[src/rtl/serial_addsub.sv]
// serial_addsub
//   Digit-serial adder/subtractor. Operands are latched on acceptance, then
//   DIGIT bits per clock are pushed LSB-first through a DIGIT-bit ripple of
//   full adders with a registered carry between digits. The result is
//   assembled in a shift register and published when the last digit is done.
//   Subtraction is A + ~B + ~c_in, so c_out is the raw carry (1 = no borrow).
//
// Parameters
//   WIDTH  operand/result width (>= 2)
//   DIGIT  bits processed per clock (must divide WIDTH)
//
// Ports
//   clk, rst_n           clock, asynchronous active-low reset
//   in_valid / in_ready  operand handshake (in_ready high only in IDLE)
//   a, b, c_in, sub      operands, carry/borrow-in, 0:add 1:subtract
//   out_valid/out_ready  result handshake
//   sum, c_out           registered result and carry out of the MSB
//   ovf                  signed overflow, present only with ADDSUB_OVF_EN
//
// Build option
//   `define ADDSUB_OVF_EN  adds the ovf port and its sign-bit registers.

module serial_addsub #(
  parameter int WIDTH = 8,
  parameter int DIGIT = 1
) (
  input  logic             clk,
  input  logic             rst_n,
  input  logic             in_valid,
  output logic             in_ready,
  input  logic [WIDTH-1:0] a,
  input  logic [WIDTH-1:0] b,
  input  logic             c_in,
  input  logic             sub,
  output logic             out_valid,
  input  logic             out_ready,
  output logic [WIDTH-1:0] sum,
  output logic             c_out
`ifdef ADDSUB_OVF_EN
  ,
  output logic             ovf
`endif
);

  localparam int N     = WIDTH / DIGIT;
  localparam int CNT_W = $clog2(N + 1);

  generate
    if (WIDTH < 2 || DIGIT < 1 || (WIDTH % DIGIT) != 0) begin : g_param_err
      $error("serial_addsub: WIDTH must be >= 2 and a multiple of DIGIT");
    end
  endgenerate

  typedef enum logic [1:0] {
    S_IDLE = 2'd0,
    S_RUN  = 2'd1,
    S_DONE = 2'd2
  } state_t;

  state_t             r_state;
  logic               r_in_ready;
  logic               r_out_valid;
  logic [WIDTH-1:0]   r_a;
  logic [WIDTH-1:0]   r_b;       // B already inverted for subtraction
  logic [WIDTH-1:0]   r_acc;     // result digits enter from the MSB side
  logic               r_carry;
  logic [CNT_W-1:0]   r_count;
  logic [WIDTH-1:0]   r_sum;
  logic               r_c_out;
`ifdef ADDSUB_OVF_EN
  logic               r_a_msb;
  logic               r_b_msb;
  logic               r_ovf;
`endif

  logic [DIGIT-1:0]   w_digit;
  logic [DIGIT:0]     w_chain;
  logic [WIDTH-1:0]   w_acc_next;

  // DIGIT-bit full-adder ripple seeded by the registered carry
  always_comb begin
    w_digit    = '0;
    w_chain    = '0;
    w_chain[0] = r_carry;
    for (int unsigned i = 0; i < DIGIT; i++) begin
      w_digit[i]     = r_a[i] ^ r_b[i] ^ w_chain[i];
      w_chain[i + 1] = (r_a[i] & r_b[i]) | (w_chain[i] & (r_a[i] ^ r_b[i]));
    end
  end

  // Shift the new digit in at the top; written as a shift of the
  // concatenation so DIGIT == WIDTH needs no special case.
  assign w_acc_next = WIDTH'({w_digit, r_acc} >> DIGIT);

  always_ff @(posedge clk or negedge rst_n) begin
    if (!rst_n) begin
      r_state     <= S_IDLE;
      r_in_ready  <= 1'b1;
      r_out_valid <= 1'b0;
      r_a         <= '0;
      r_b         <= '0;
      r_acc       <= '0;
      r_carry     <= 1'b0;
      r_count     <= '0;
      r_sum       <= '0;
      r_c_out     <= 1'b0;
`ifdef ADDSUB_OVF_EN
      r_a_msb     <= 1'b0;
      r_b_msb     <= 1'b0;
      r_ovf       <= 1'b0;
`endif
    end else begin
      case (r_state)
        S_IDLE: begin
          if (in_valid) begin
            r_a        <= a;
            r_b        <= sub ? ~b : b;
            r_carry    <= sub ^ c_in;
            r_count    <= '0;
            r_in_ready <= 1'b0;
            r_state    <= S_RUN;
`ifdef ADDSUB_OVF_EN
            r_a_msb    <= a[WIDTH-1];
            r_b_msb    <= sub ^ b[WIDTH-1];
`endif
          end
        end
        S_RUN: begin
          r_a     <= r_a >> DIGIT;
          r_b     <= r_b >> DIGIT;
          r_acc   <= w_acc_next;
          r_carry <= w_chain[DIGIT];
          r_count <= r_count + 1'b1;
          if (r_count == CNT_W'(N - 1)) begin
            r_sum       <= w_acc_next;
            r_c_out     <= w_chain[DIGIT];
            r_out_valid <= 1'b1;
            r_state     <= S_DONE;
`ifdef ADDSUB_OVF_EN
            r_ovf       <= (r_a_msb == r_b_msb) && (w_acc_next[WIDTH-1] != r_a_msb);
`endif
          end
        end
        S_DONE: begin
          if (out_ready) begin
            r_out_valid <= 1'b0;
            r_in_ready  <= 1'b1;
            r_state     <= S_IDLE;
          end
        end
        default: begin
          r_out_valid <= 1'b0;
          r_in_ready  <= 1'b1;
          r_state     <= S_IDLE;
        end
      endcase
    end
  end

  assign in_ready  = r_in_ready;
  assign out_valid = r_out_valid;
  assign sum       = r_sum;
  assign c_out     = r_c_out;
`ifdef ADDSUB_OVF_EN
  assign ovf       = r_ovf;
`endif

endmodule
[config.mk]
export PLATFORM = asap7
export DESIGN_NAME = serial_addsub
export DESIGN_NICKNAME = d
export VERILOG_FILES = /design/src/rtl/serial_addsub.sv
export SDC_FILE = /design/constraint.sdc
export NUM_CORES = 1
export LEC_CHECK = 0
export ABC_AREA = 1
export BUFFER_PORTS_ARGS = -buffer_cell BUFx2_ASAP7_75t_R
export CAP_MARGIN = 40
export CORE_UTILIZATION = 50
export CORNER = TC
export CTS_CLUSTER_SIZE = 30
export DETAILED_ROUTE_END_ITERATION = 7
export GPL_ROUTABILITY_DRIVEN = 0
export GPL_TIMING_DRIVEN = 1
export PLACE_DENSITY = 0.68
export RECOVER_POWER = 100
export SYNTH_ARGS = -nofsm -noshare
export SYNTH_HDL_FRONTEND = slang
export SYNTH_SLANG_ARGS = --single-unit
[constraint.sdc]
# times in ps, capacitances in fF
create_clock -name clk -period 350 [get_ports clk]
set_input_delay 0 -clock clk [delete_from_list [all_inputs] [get_ports clk]]
set_output_delay 0 -clock clk [all_outputs]
set_load 1 [all_outputs]
Word level (Yosys, flattened, before mapping)
Index checks and enable logic that the tools add are counted.
{ "classes": {"addsub": 1, "eq_ne": 6, "n_mux": 19, "bitwise_logic": 9, "reduce_logical": 7} }
{ "ops": {"columns": ["operator", "n"], "rows": [
  ["8-bit case mux with 2 select lines", 2],
  ["8-bit 2-to-1 mux", 3],
  ["3-bit AND reduction", 3],
  ["8-bit inverter", 1],
  ["4-bit case mux with 2 select lines", 1],
  ["2-bit 2-to-1 mux", 3],
  ["2-bit inequality test (second input constant)", 3],
  ["1-bit case mux with 3 select lines", 2],
  ["2-bit case mux with 3 select lines", 1],
  ["1-bit 2-to-1 mux", 5],
  ["4-bit by 1-bit adder with 4-bit output (second input constant)", 1],
  ["4-bit by 3-bit == test with 1-bit output (second input constant)", 1],
  ["4-bit 2-to-1 mux", 1],
  ["2-bit AND reduction", 2],
  ["1-bit XOR", 3],
  ["1-bit bitwise AND", 2],
  ["2-bit by 1-bit == test with 1-bit output (second input constant)", 1],
  ["2-bit == test (second input constant)", 1],
  ["2-bit logical NOT", 1],
  ["1-bit inverter", 2],
  ["1-bit case mux with 2 select lines", 1],
  ["2-bit nonzero test", 1],
  ["1-bit bitwise OR", 1]
]} }
{ "word_totals": {"regBits": 42, "elab_cells": 52} }

Logic depth before layout (Yosys ltp)
Gate-level depths: netlist (run 1).
{ "logic_depth": {"word_depth": 4, "mapped_depth": 6, "depth_no_buf": 5} }

Worst setup path before layout (run 1)
OpenSTA, ideal clock, no wires.
{ "synth_path": {"path_kind": "flip-flop to flip-flop", "start": "reg r_state[0]", "end": "reg r_b[0]", "setup_ps": 23.2, "arrival_time_ps": 187.7, "t_required_ps": 326.8, "path_slack_ps": 139.1, "path_stages_with_launch": 7, "path_cell_list": "DFFASRHQNx1 > INVx3 > NAND2x2 > INVx6 > BUFx12f > NOR2x1 > OAI21x1"} }
{ "synth_between": {"elab_chain_cells": 3, "elab_cells_between_ends": 6} }
{ "synth_rtl": {"columns": ["item", "line", "text"], "rows": [
  ["start, declared", "60", "state_t r_state;"],
  ["start signal, assigned", "97", "r_state <= S_IDLE;"],
  ["start signal, assigned", "121", "r_state <= S_RUN;"],
  ["start signal, assigned", "138", "r_state <= S_DONE;"],
  ["2-bit by 1-bit == test with 1-bit output / 2-bit logical NOT (equally long branches)", "113", "case (r_state)"],
  ["2-bit nonzero test (no source line) / 2-bit inequality test (equally long branches)", null, null],
  ["2-bit AND reduction (no source line)", null, null],
  ["end signal, assigned", "117", "r_b <= sub ? ~b : b;"],
  ["end signal, assigned", "130", "r_b <= r_b >> DIGIT;"],
  ["end, declared", "64", "logic [WIDTH-1:0] r_b;"]
]} }
Several ways; a longest one is shown, not always the timed one.
A chain may end at the register's enable or synchronous reset.

Final worst setup path (run 1)
{ "layout_path": {"start": "reg r_state[0]", "end": "reg r_a[4]"} }
{ "layout_between": {"elab_chain_cells": 3, "elab_cells_between_ends": 6} }
{ "layout_rtl": {"columns": ["item", "line", "text"], "rows": [
  ["2-bit by 1-bit == test with 1-bit output / 2-bit logical NOT (equally long branches)", "113", null],
  ["2-bit nonzero test (no source line) / 2-bit inequality test (equally long branches)", null, null],
  ["2-bit AND reduction (no source line)", null, null],
  ["end signal, assigned", "129", "r_a <= r_a >> DIGIT;"],
  ["end, declared", "63", "logic [WIDTH-1:0] r_a;"]
]} }
Several ways; a longest one is shown, not always the timed one.

==> results of run 1 <==
-- report_power, final --
part           switching (uW)  leakage [uW]  internal [uW]  total, uW
registers                40.0       0.00682            217        257
clock network            43.4      0.000648           26.9       70.3
logic                     251        0.0208            157        408
total                     334        0.0282            402        736
-- flip-flops by register name, indices dropped and copies added, names as in the netlist --
signal     flops
c_out          1
out_valid      1
r_b            8
sum            8
r_carry        1
r_count        4
in_ready       1
r_a            8
r_state        2
r_acc          7
-- cell type report --
type                    count  area, um2
fillers                   384       25.7
flip-flops and latches     41       15.5
repair buffers             89       6.50
well taps                  62       1.81
multi-input cells         159       16.9
tie cells                  41       1.79
clock buffers               7      0.612
inverters                  43       2.01
-- cells by family (layout without fill, tap and decap cells) --
group                    count (synthesis)  after routing
AO/OA/AOI/OAI                           46             46
XOR/XNOR                                10             10
adder cells (fa/ha/maj)                  1              1
buffers and inverters                   55            139
flip-flops                              41             41
other                                    1             41
AND/OR/NAND/NOR                        102            102
-- critical path: cells and delay by family, from the launching register on --
kind / cells / cell delay [ps]
flops: 1 / 82
simple gates: 2 / 56
compound gates: 1 / 11
buf+inv: 3 / 132
-- path summary, 6_finish.rpt --
check | startpoint | to | depth (start not counted) | slack (ps)
max | r_state[0]$_DFFE_PN0P_ | r_a[4]$_DFFE_PN0P_ | 6 | 43
min | sub | r_b[2]$_DFFE_PN0P_ | 4 | 5
max reg2reg | r_state[0]$_DFFE_PN0P_ | r_a[4]$_DFFE_PN0P_ | 6 | 43
min reg2reg | sum[0]$_DFFE_PN0P_ | sum[0]$_DFFE_PN0P_ | 3 | 64
max in group asynchronous | rst_n | r_a[0]$_DFFE_PN0P_ | 6 | 251
min in group asynchronous | rst_n | in_ready$_DFFE_PN1P_ | 6 | 6
-- metrics by stage --
step           area (um2)  hold slack [ps]  setup slack, ps  utilization (%)  total power [uW]
3_3_place_gp         40.8             21.0             88.1             57.5               655
3_5_place_dp         40.8             21.5             81.6             57.5               660
2_1_floorplan        38.0            -26.7              139                -               634
6_report             45.2             4.78             43.3             63.7               736
4_1_cts              45.3            0.266             78.5             63.8               743
5_1_grt              45.2             2.19             34.1             63.7               768
-- metal layers --
metal	vias to the layer above	GRT usage, %	part of all wire [%]
M1	973	-	-
M7	-	0	0
M6	0	0	0
M5	0	2.07	3.2
M3	104	14.9	52
M4	24	2.57	7.7
M2	1346	15.1	37
-- timing repair --
| action | 4_1_cts | 5_1_grt |
|---|---|---|
| setup buffers | 0 | 0 |
| hold buffers | 53 | 1 |
| hold endpoints to repair | 61 | 1 |
-- placed cells by master, fill, tap and decap left out, drive strengths merged, types with 3 or more instances in the layout --
cell / n
BUF: 96
NAND2: 49
INV: 43
DFFASRHQN: 41
TIEHI: 41
NOR2: 40
OAI21: 22
AO21: 10
NAND3: 9
AOI21: 8
XOR2: 8
OA21: 3
OAI22: 3
==> impl_metrics.yaml, run 1 <==
drt:
  route.m4.wl_um: 46
  wl_per_cell_um: 1.36
  routed_via_density: 5.54
  first_pass_iters: 2
  wl_m3_um: 311
  drt_wl_total_um: 600
  drc: 0
  drtIter0Drc: 67
  drt-m2-wl_um: 221
  vias: 2447
  ant_nets: 0
clock_tree:
  cts_tree: "built"
  htree_levels: 2
  clockRootBuffer: "BUFx2"
  ctsResizeCount: 0
  cts_buffers: 5
  numClockSinks: 41
  path_clk_slew_ps: 36
  clock_path_buffers: 2
  clock_latency_ps: 54
yosys:
  synth_compound_area_share_pct: 14.1
  synth_common_cells: "NAND2x1 (45), DFFASRHQNx1 (41), INVx1 (40), NOR2x1 (39), OAI21x1 (22)"
  synth_top_area_share_pct: 42.8
  ys_types: 27
  yosys_warnings: 1
  synth_area_leader_cell: "DFFASRHQNx1"
  synthXorXnorAreaFrac_pct: 4.42
  ys_seq_area_share_pct: 42.8
  synth-simple-area-share_pct: 27.9
  syn_area_um2: 36.3
  synthFlopType: "DFFASRHQNx1"
  syn_inst: 256
  synth_area_leaders: "DFFASRHQNx1 (43%), NAND2x1 (11%), NOR2x1 (9.4%), OAI21x1 (7.1%), INVx1 (4.8%)"
  async_reset_ff_share_pct: 100
  synth_comb_area_leader: "simple AND/OR/NAND/NOR gates"
  synthAdderAreaFrac_pct: 0.563
  synthMostInstantiatedCell: "NAND2x1"
  ys_ff_latch: 41
  avgSynthCellArea_um2: 0.142
finish:
  area_growth_pct: 24.6
  drive_gt1_share_pct: 31.3
  fin_nets: 403
  antenna_cells: 0
  stdcell_count: 442
sta:
  clock.fmax_ghz: 3.26
  max_slew_margin_pct: 42.0
  min_period_ps: 307
  setup_viol: 0
  final.setup.tns_ps: 0
  finClkSkew_ps: 4.57
  drv_slew: 0
  worst_pin_slew_ps: 186
  hold_viol: 0
  rsz0062_at_grt: "false"
  post-route-period-util_pct: 87.6
floorplanning:
  die_w_um: 10.5
  dieArea_um2: 111
  ioPinCount: 33
  die_h_um: 10.5
  start_util_pct: 51.1
  core_area_um2: 71.0
  row_count: 31
placement:
  place_inst: 381
  io_buffer_count: 32
  hpwl_um: 400
critical_path:
  crit_arrival_ps: 342
  cp_max_fo: 23
  crit_slowest_cell: "DFFASRHQNx1"
  end_kind: "register"
  slowest_delay_ps: 82
  start_kind: "register"
  criticalPathCategory: "reg2reg"
  critPathRequiredTime_ps: 385
  cp_cell_sequence: "INVx3 -> NAND2x1 -> BUFx2 -> NAND2x1 -> BUFx2 -> AOI21x1"
outcome:
  status: "finished clean"
pwr:
  vdd_drop_max_mv: 4.51
  power.leakage_uw: 0.0282
  p_per_area_nw_per_um2: 16300
grt:
  grt_pass1_wl_mm: 1.00
  grt_overflow: 0
  grt_start_max_net_pins: 41
  track_usage_pct: 7.12
  grt_pass1_vias: 2345
hold_path:
  hp-class: "in2reg"
flow_run:
  drv_cap: 0
No activity file was read; power rests on OpenSTA's default activity.
==> run 2: changes to the inputs <==
PLACE_DENSITY = 0.83   (was 0.68)
==> run 2 against run 1 <==
Clock-buffer cell count is the same. Final area is essentially flat. Clock power rose by 4.1%. Utilization about the same. Register-to-register slack gained 16 ps. Critical endpoint is now r_count[2]$_DFFE_PN0P_. Die area did not move. Non-clock buffer count is 2 lower. Total power increased by 0.54%.
==> impl_metrics.yaml, run 2 (synthesis gave the netlist of run 1 again) <==
outcome:
  status: "finished clean"
pwr:
  power.leakage_uw: 0.0283
  p_total_uw: 740
  p_per_area_nw_per_um2: 16400
  vdd_drop_max_mv: 5.03
finish:
  antenna_cells: 0
  area_growth_pct: 24.6
  drive_gt1_share_pct: 31.1
  fin_nets: 401
  final_cell_mix: "BUFx2 (92), NAND2x1 (46), DFFASRHQNx1 (41), TIEHIx1 (41)"
  final_common_cell: "BUFx2"
  final_util_pct: 63.7
clock_tree:
  ctsResizeCount: 0
  clock_latency_ps: 54
  htree_levels: 2
  cts_buffers: 5
  numClockSinks: 41
  postCtsSetupRepairBufs: 0
  clock_path_buffers: 2
  holdBufCountCts: 52
  path_clk_slew_ps: 36
  clockRootBuffer: "BUFx2"
  cts_tree: "built"
sta:
  drv_slew: 0
  min_period_ps: 291
  finClkSkew_ps: 4.92
  worst_pin_slew_ps: 180
  final.setup.tns_ps: 0
  clock.fmax_ghz: 3.44
  hold_viol: 0
  setup_viol: 0
  max_slew_margin_pct: 43.8
  rsz0062_at_grt: "false"
  setup_ws_ps: 59.4
  whs_ps: 1.67
  post-route-period-util_pct: 83.0
floorplanning:
  start_util_pct: 51.1
  die_w_um: 10.5
  core_area_um2: 71.0
  dieArea_um2: 111
  ioPinCount: 33
  row_count: 31
  die_h_um: 10.5
grt:
  grt_pass1_vias: 2417
  gr-max-usage-layer: "M3"
  use_m3_pct: 15.4
  gr-usage-m2_pct: 14.1
  grt_start_max_net_pins: 42
  track_usage_pct: 7.01
  grt_util_m4_pct: 2.39
  grt_pass1_wl_mm: 1.01
  grt_overflow: 0
placement:
  io_buffer_count: 32
  pre_cts_ws_ps: 85.7
  hpwl_um: 404
critical_path:
  timing.rr.end: "r_count[2]$_DFFE_PN0P_"
  crit_arrival_ps: 326
  r2r_setup_slack_ps: 59
  rr_startpoint: "r_state[0]$_DFFE_PN0P_"
  criticalPathCategory: "reg2reg"
  start_kind: "register"
  ff2ff_path_depth: 5
  end_kind: "register"
  cp_max_fo: 41
  critPathRequiredTime_ps: 385
drt:
  wl_per_cell_um: 1.33
  drtIter0Drc: 78
  drc: 0
  first_pass_iters: 3
  vias: 2411
  drt_wl_total_um: 588
  routed_via_density: 5.47
  ant_nets: 0
flow_run:
  drv_cap: 0
hold_path:
  holdPathStages: 5
  hp-start: "b[1]"
  hp-class: "in2reg"
  worstHoldEndpoint: "r_b[1]$_DFFE_PN0P_"
-- run 2: cell types whose count changed in the layout (fill, tap and decap cells not counted), sizes merged --
cell / delta
INV: +1
BUF: -2
-- run 2: stage by stage --
step                      instance area [um2]  cells
final                                    45.2    441
after global routing                     45.2    441
after global placement                   40.8    380
after CTS                                45.3    440
after detailed placement                 40.8    380
after floorplan                          38.0    296
-- run 2: cell type report --
cell class	count	area (um2)
Fill cell	389	25.8
Multi-Input combinational cell	159	16.9
Sequential cell	41	15.5
Timing Repair Buffer	87	6.42
Inverter	43	2.01
Tap cell	62	1.81
Tie cell	41	1.79
Clock buffer	7	0.612
Clock inverter	1	0.0729
-- run 2: per-layer routing --
layer	routed length [um]	vias up
M1	-	970
M2	210	1317
M3	311	101
M4	44	23
M5	21	0
M6	0	0
M7	0	-
-- run 2: how the worst max path moves through the flow --
stage	startpoint	to	slack (ps)
2_1_floorplan	r_state[0]$_DFFE_PN0P_	r_b[0]$_DFFE_PN0P_	139
3_3_place_gp	r_state[0]$_DFFE_PN0P_	r_count[2]$_DFFE_PN0P_	90
3_5_place_dp	r_state[0]$_DFFE_PN0P_	r_a[2]$_DFFE_PN0P_	86
4_1_cts	r_state[0]$_DFFE_PN0P_	r_a[0]$_DFFE_PN0P_	83
5_1_grt	r_state[0]$_DFFE_PN0P_	r_a[4]$_DFFE_PN0P_	53
6_report	r_state[0]$_DFFE_PN0P_	r_count[2]$_DFFE_PN0P_	59
-- run 2: report_power, final --
| group | total [uW] | leakage (uW) | switching, uW | internal, uW |
|---|---|---|---|---|
| combinational | 409 | 0.0207 | 251 | 157 |
| clock | 73.2 | 0.000725 | 45.1 | 28.1 |
| sequential | 258 | 0.00682 | 40.5 | 217 |
| total | 740 | 0.0283 | 337 | 403 |
-- run 2: worst max-delay path: stages, from the launching register on --
cell         delay [ps]
DFFASRHQNx1          83
INVx3                36
NAND2x1              35
BUFx6f               40
OA21x2               44
AOI21x1              12
==> run 3: changes to the inputs <==
PLACE_DENSITY = 0.85   (was 0.83)
clock period = 250 ps   (was 350 ps; I/O delays follow)
==> run 3 against run 2 <==
Global-route usage is 0.14 points higher. Sequential cell count unchanged. Die area did not move. Sequential power grew 38%. Clock power rose by 39%. Sequential share of layout area down 0.85 points. Final area up 2.5%. Worst setup slack got worse by 43 ps. Critical path depth increased by 1. First-iteration DRC count down 54%. Largest power group unchanged.
==> impl_metrics.yaml, run 3 (synthesis gave the netlist of run 1 again) <==
placement:
  io_buffer_count: 32
  hpwl_um: 417
finish:
  n_fill_cell: 387
  antenna_cells: 0
  fin_nets: 414
  final_common_cell: "BUFx2"
  area_growth_pct: 27.8
  drive_gt1_share_pct: 33.4
  final_cell_mix: "BUFx2 (97), NAND2x1 (45), INVx1 (41), DFFASRHQNx1 (41), TIEHIx1 (41)"
  final_util_pct: 65.3
  regArea_um2: 15.5
  multi_input_area_um2: 17.0
drt:
  vias: 2464
  drc: 0
  first_pass_iters: 3
  drt_wl_total_um: 598
  drtIter0Drc: 36
  routed_via_density: 5.43
  wl_per_cell_um: 1.32
  ant_nets: 0
critical_path:
  crit_arrival_ps: 270
  end_kind: "register"
  cp_max_fo: 18
  criticalPathCategory: "reg2reg"
  r2r_setup_slack_ps: 16
  start_kind: "register"
  critPathRequiredTime_ps: 286
floorplanning:
  dieArea_um2: 111
  die_w_um: 10.5
  ioPinCount: 33
  row_count: 31
  core_area_um2: 71.0
  start_util_pct: 51.1
  die_h_um: 10.5
grt:
  track_usage_pct: 7.15
  grt_start_max_net_pins: 30
  grt_pass1_wl_mm: 1.03
  grt_overflow: 0
  grt_pass1_vias: 2371
sta:
  post-route-period-util_pct: 93.6
  hold_viol: 0
  min_period_ps: 234
  final.setup.tns_ps: 0
  clock.fmax_ghz: 4.28
  worst_pin_slew_ps: 126
  finClkSkew_ps: 4.24
  rsz0062_at_grt: "false"
  max_slew_margin_pct: 60.5
  drv_slew: 0
  setup_viol: 0
hold_path:
  hp-class: "in2reg"
clock_tree:
  cts_tree: "built"
  clockRootBuffer: "BUFx2"
  path_clk_slew_ps: 37
  numClockSinks: 41
  cts_buffers: 5
  clock_path_buffers: 2
  clock_latency_ps: 54
  htree_levels: 2
pwr:
  p_total_uw: 1060
  vdd_drop_max_mv: 6.35
  p_per_area_nw_per_um2: 22900
  power.leakage_uw: 0.0300
flow_run:
  drv_cap: 0
outcome:
  status: "finished clean"
## run 3: what timing repair did
action	in CTS	in global routing
setup endpoints to repair	0	1
resized for setup	0	0
hold buffers	54	0
endpoints found under the hold margin	53	0
setup buffers	0	4
## run 3: report_power, final
part,leakage [uW],internal (uW),switching [uW]
logic,0.0224,241,364
registers,0.00682,304,50.5
clock network,0.000725,39.3,63.1
## run 3: worst paths after layout
| kind | from | end | depth (start not counted) |
|---|---|---|---|
| min in group asynchronous | rst_n | in_ready$_DFFE_PN1P_ | 6 |
| setup reg to reg | r_state[0]$_DFFE_PN0P_ | r_a[0]$_DFFE_PN0P_ | 6 |
| hold / removal | sub | r_b[5]$_DFFE_PN0P_ | 4 |
| setup / recovery | r_state[0]$_DFFE_PN0P_ | r_a[0]$_DFFE_PN0P_ | 6 |
| max in group asynchronous | rst_n | r_count[0]$_DFFE_PN0P_ | 6 |
| hold reg to reg | sum[1]$_DFFE_PN0P_ | sum[1]$_DFFE_PN0P_ | 3 |
## run 3: final cells by class
type	instances	area share, %
clock buffer	7	1.32
multi-input combinational	159	36.7
sequential	41	33.5
clock inverter	1	0.157
inverter	43	4.28
timing repair buffer	100	16.3
tap	62	3.90
tie	41	3.87
## run 3: layer usage
layer	wire (um)	track usage, %	vias to the layer above
M1	-	-	997
M2	216	15.2	1340
M3	319	15.2	103
M4	42	2.20	24
M5	20	2.03	0
M6	0	0	0
M7	0	0	-
## run 3: worst max-delay path: stages, from the launching register on
cell         delay, ps
DFFASRHQNx1         65
INVx1               28
NAND2x2             34
BUFx6f              37
NAND2x1             13
BUFx2               22
AOI21x1             12
## run 3: metrics by stage
step / instances / instance area, um2 / hold slack (ps) / setup WS (ps)
detailed placement: 388 / 41.5 / 21.8 / 12.2
finish: 454 / 46.3 / 3.66 / 16.1
global placement: 388 / 41.5 / 21.5 / 22.5
global route: 454 / 46.3 / 2.02 / 6.93
CTS: 450 / 46.2 / 1.70 / 11.6
floorplan: 296 / 38.0 / -26.7 / 39.1
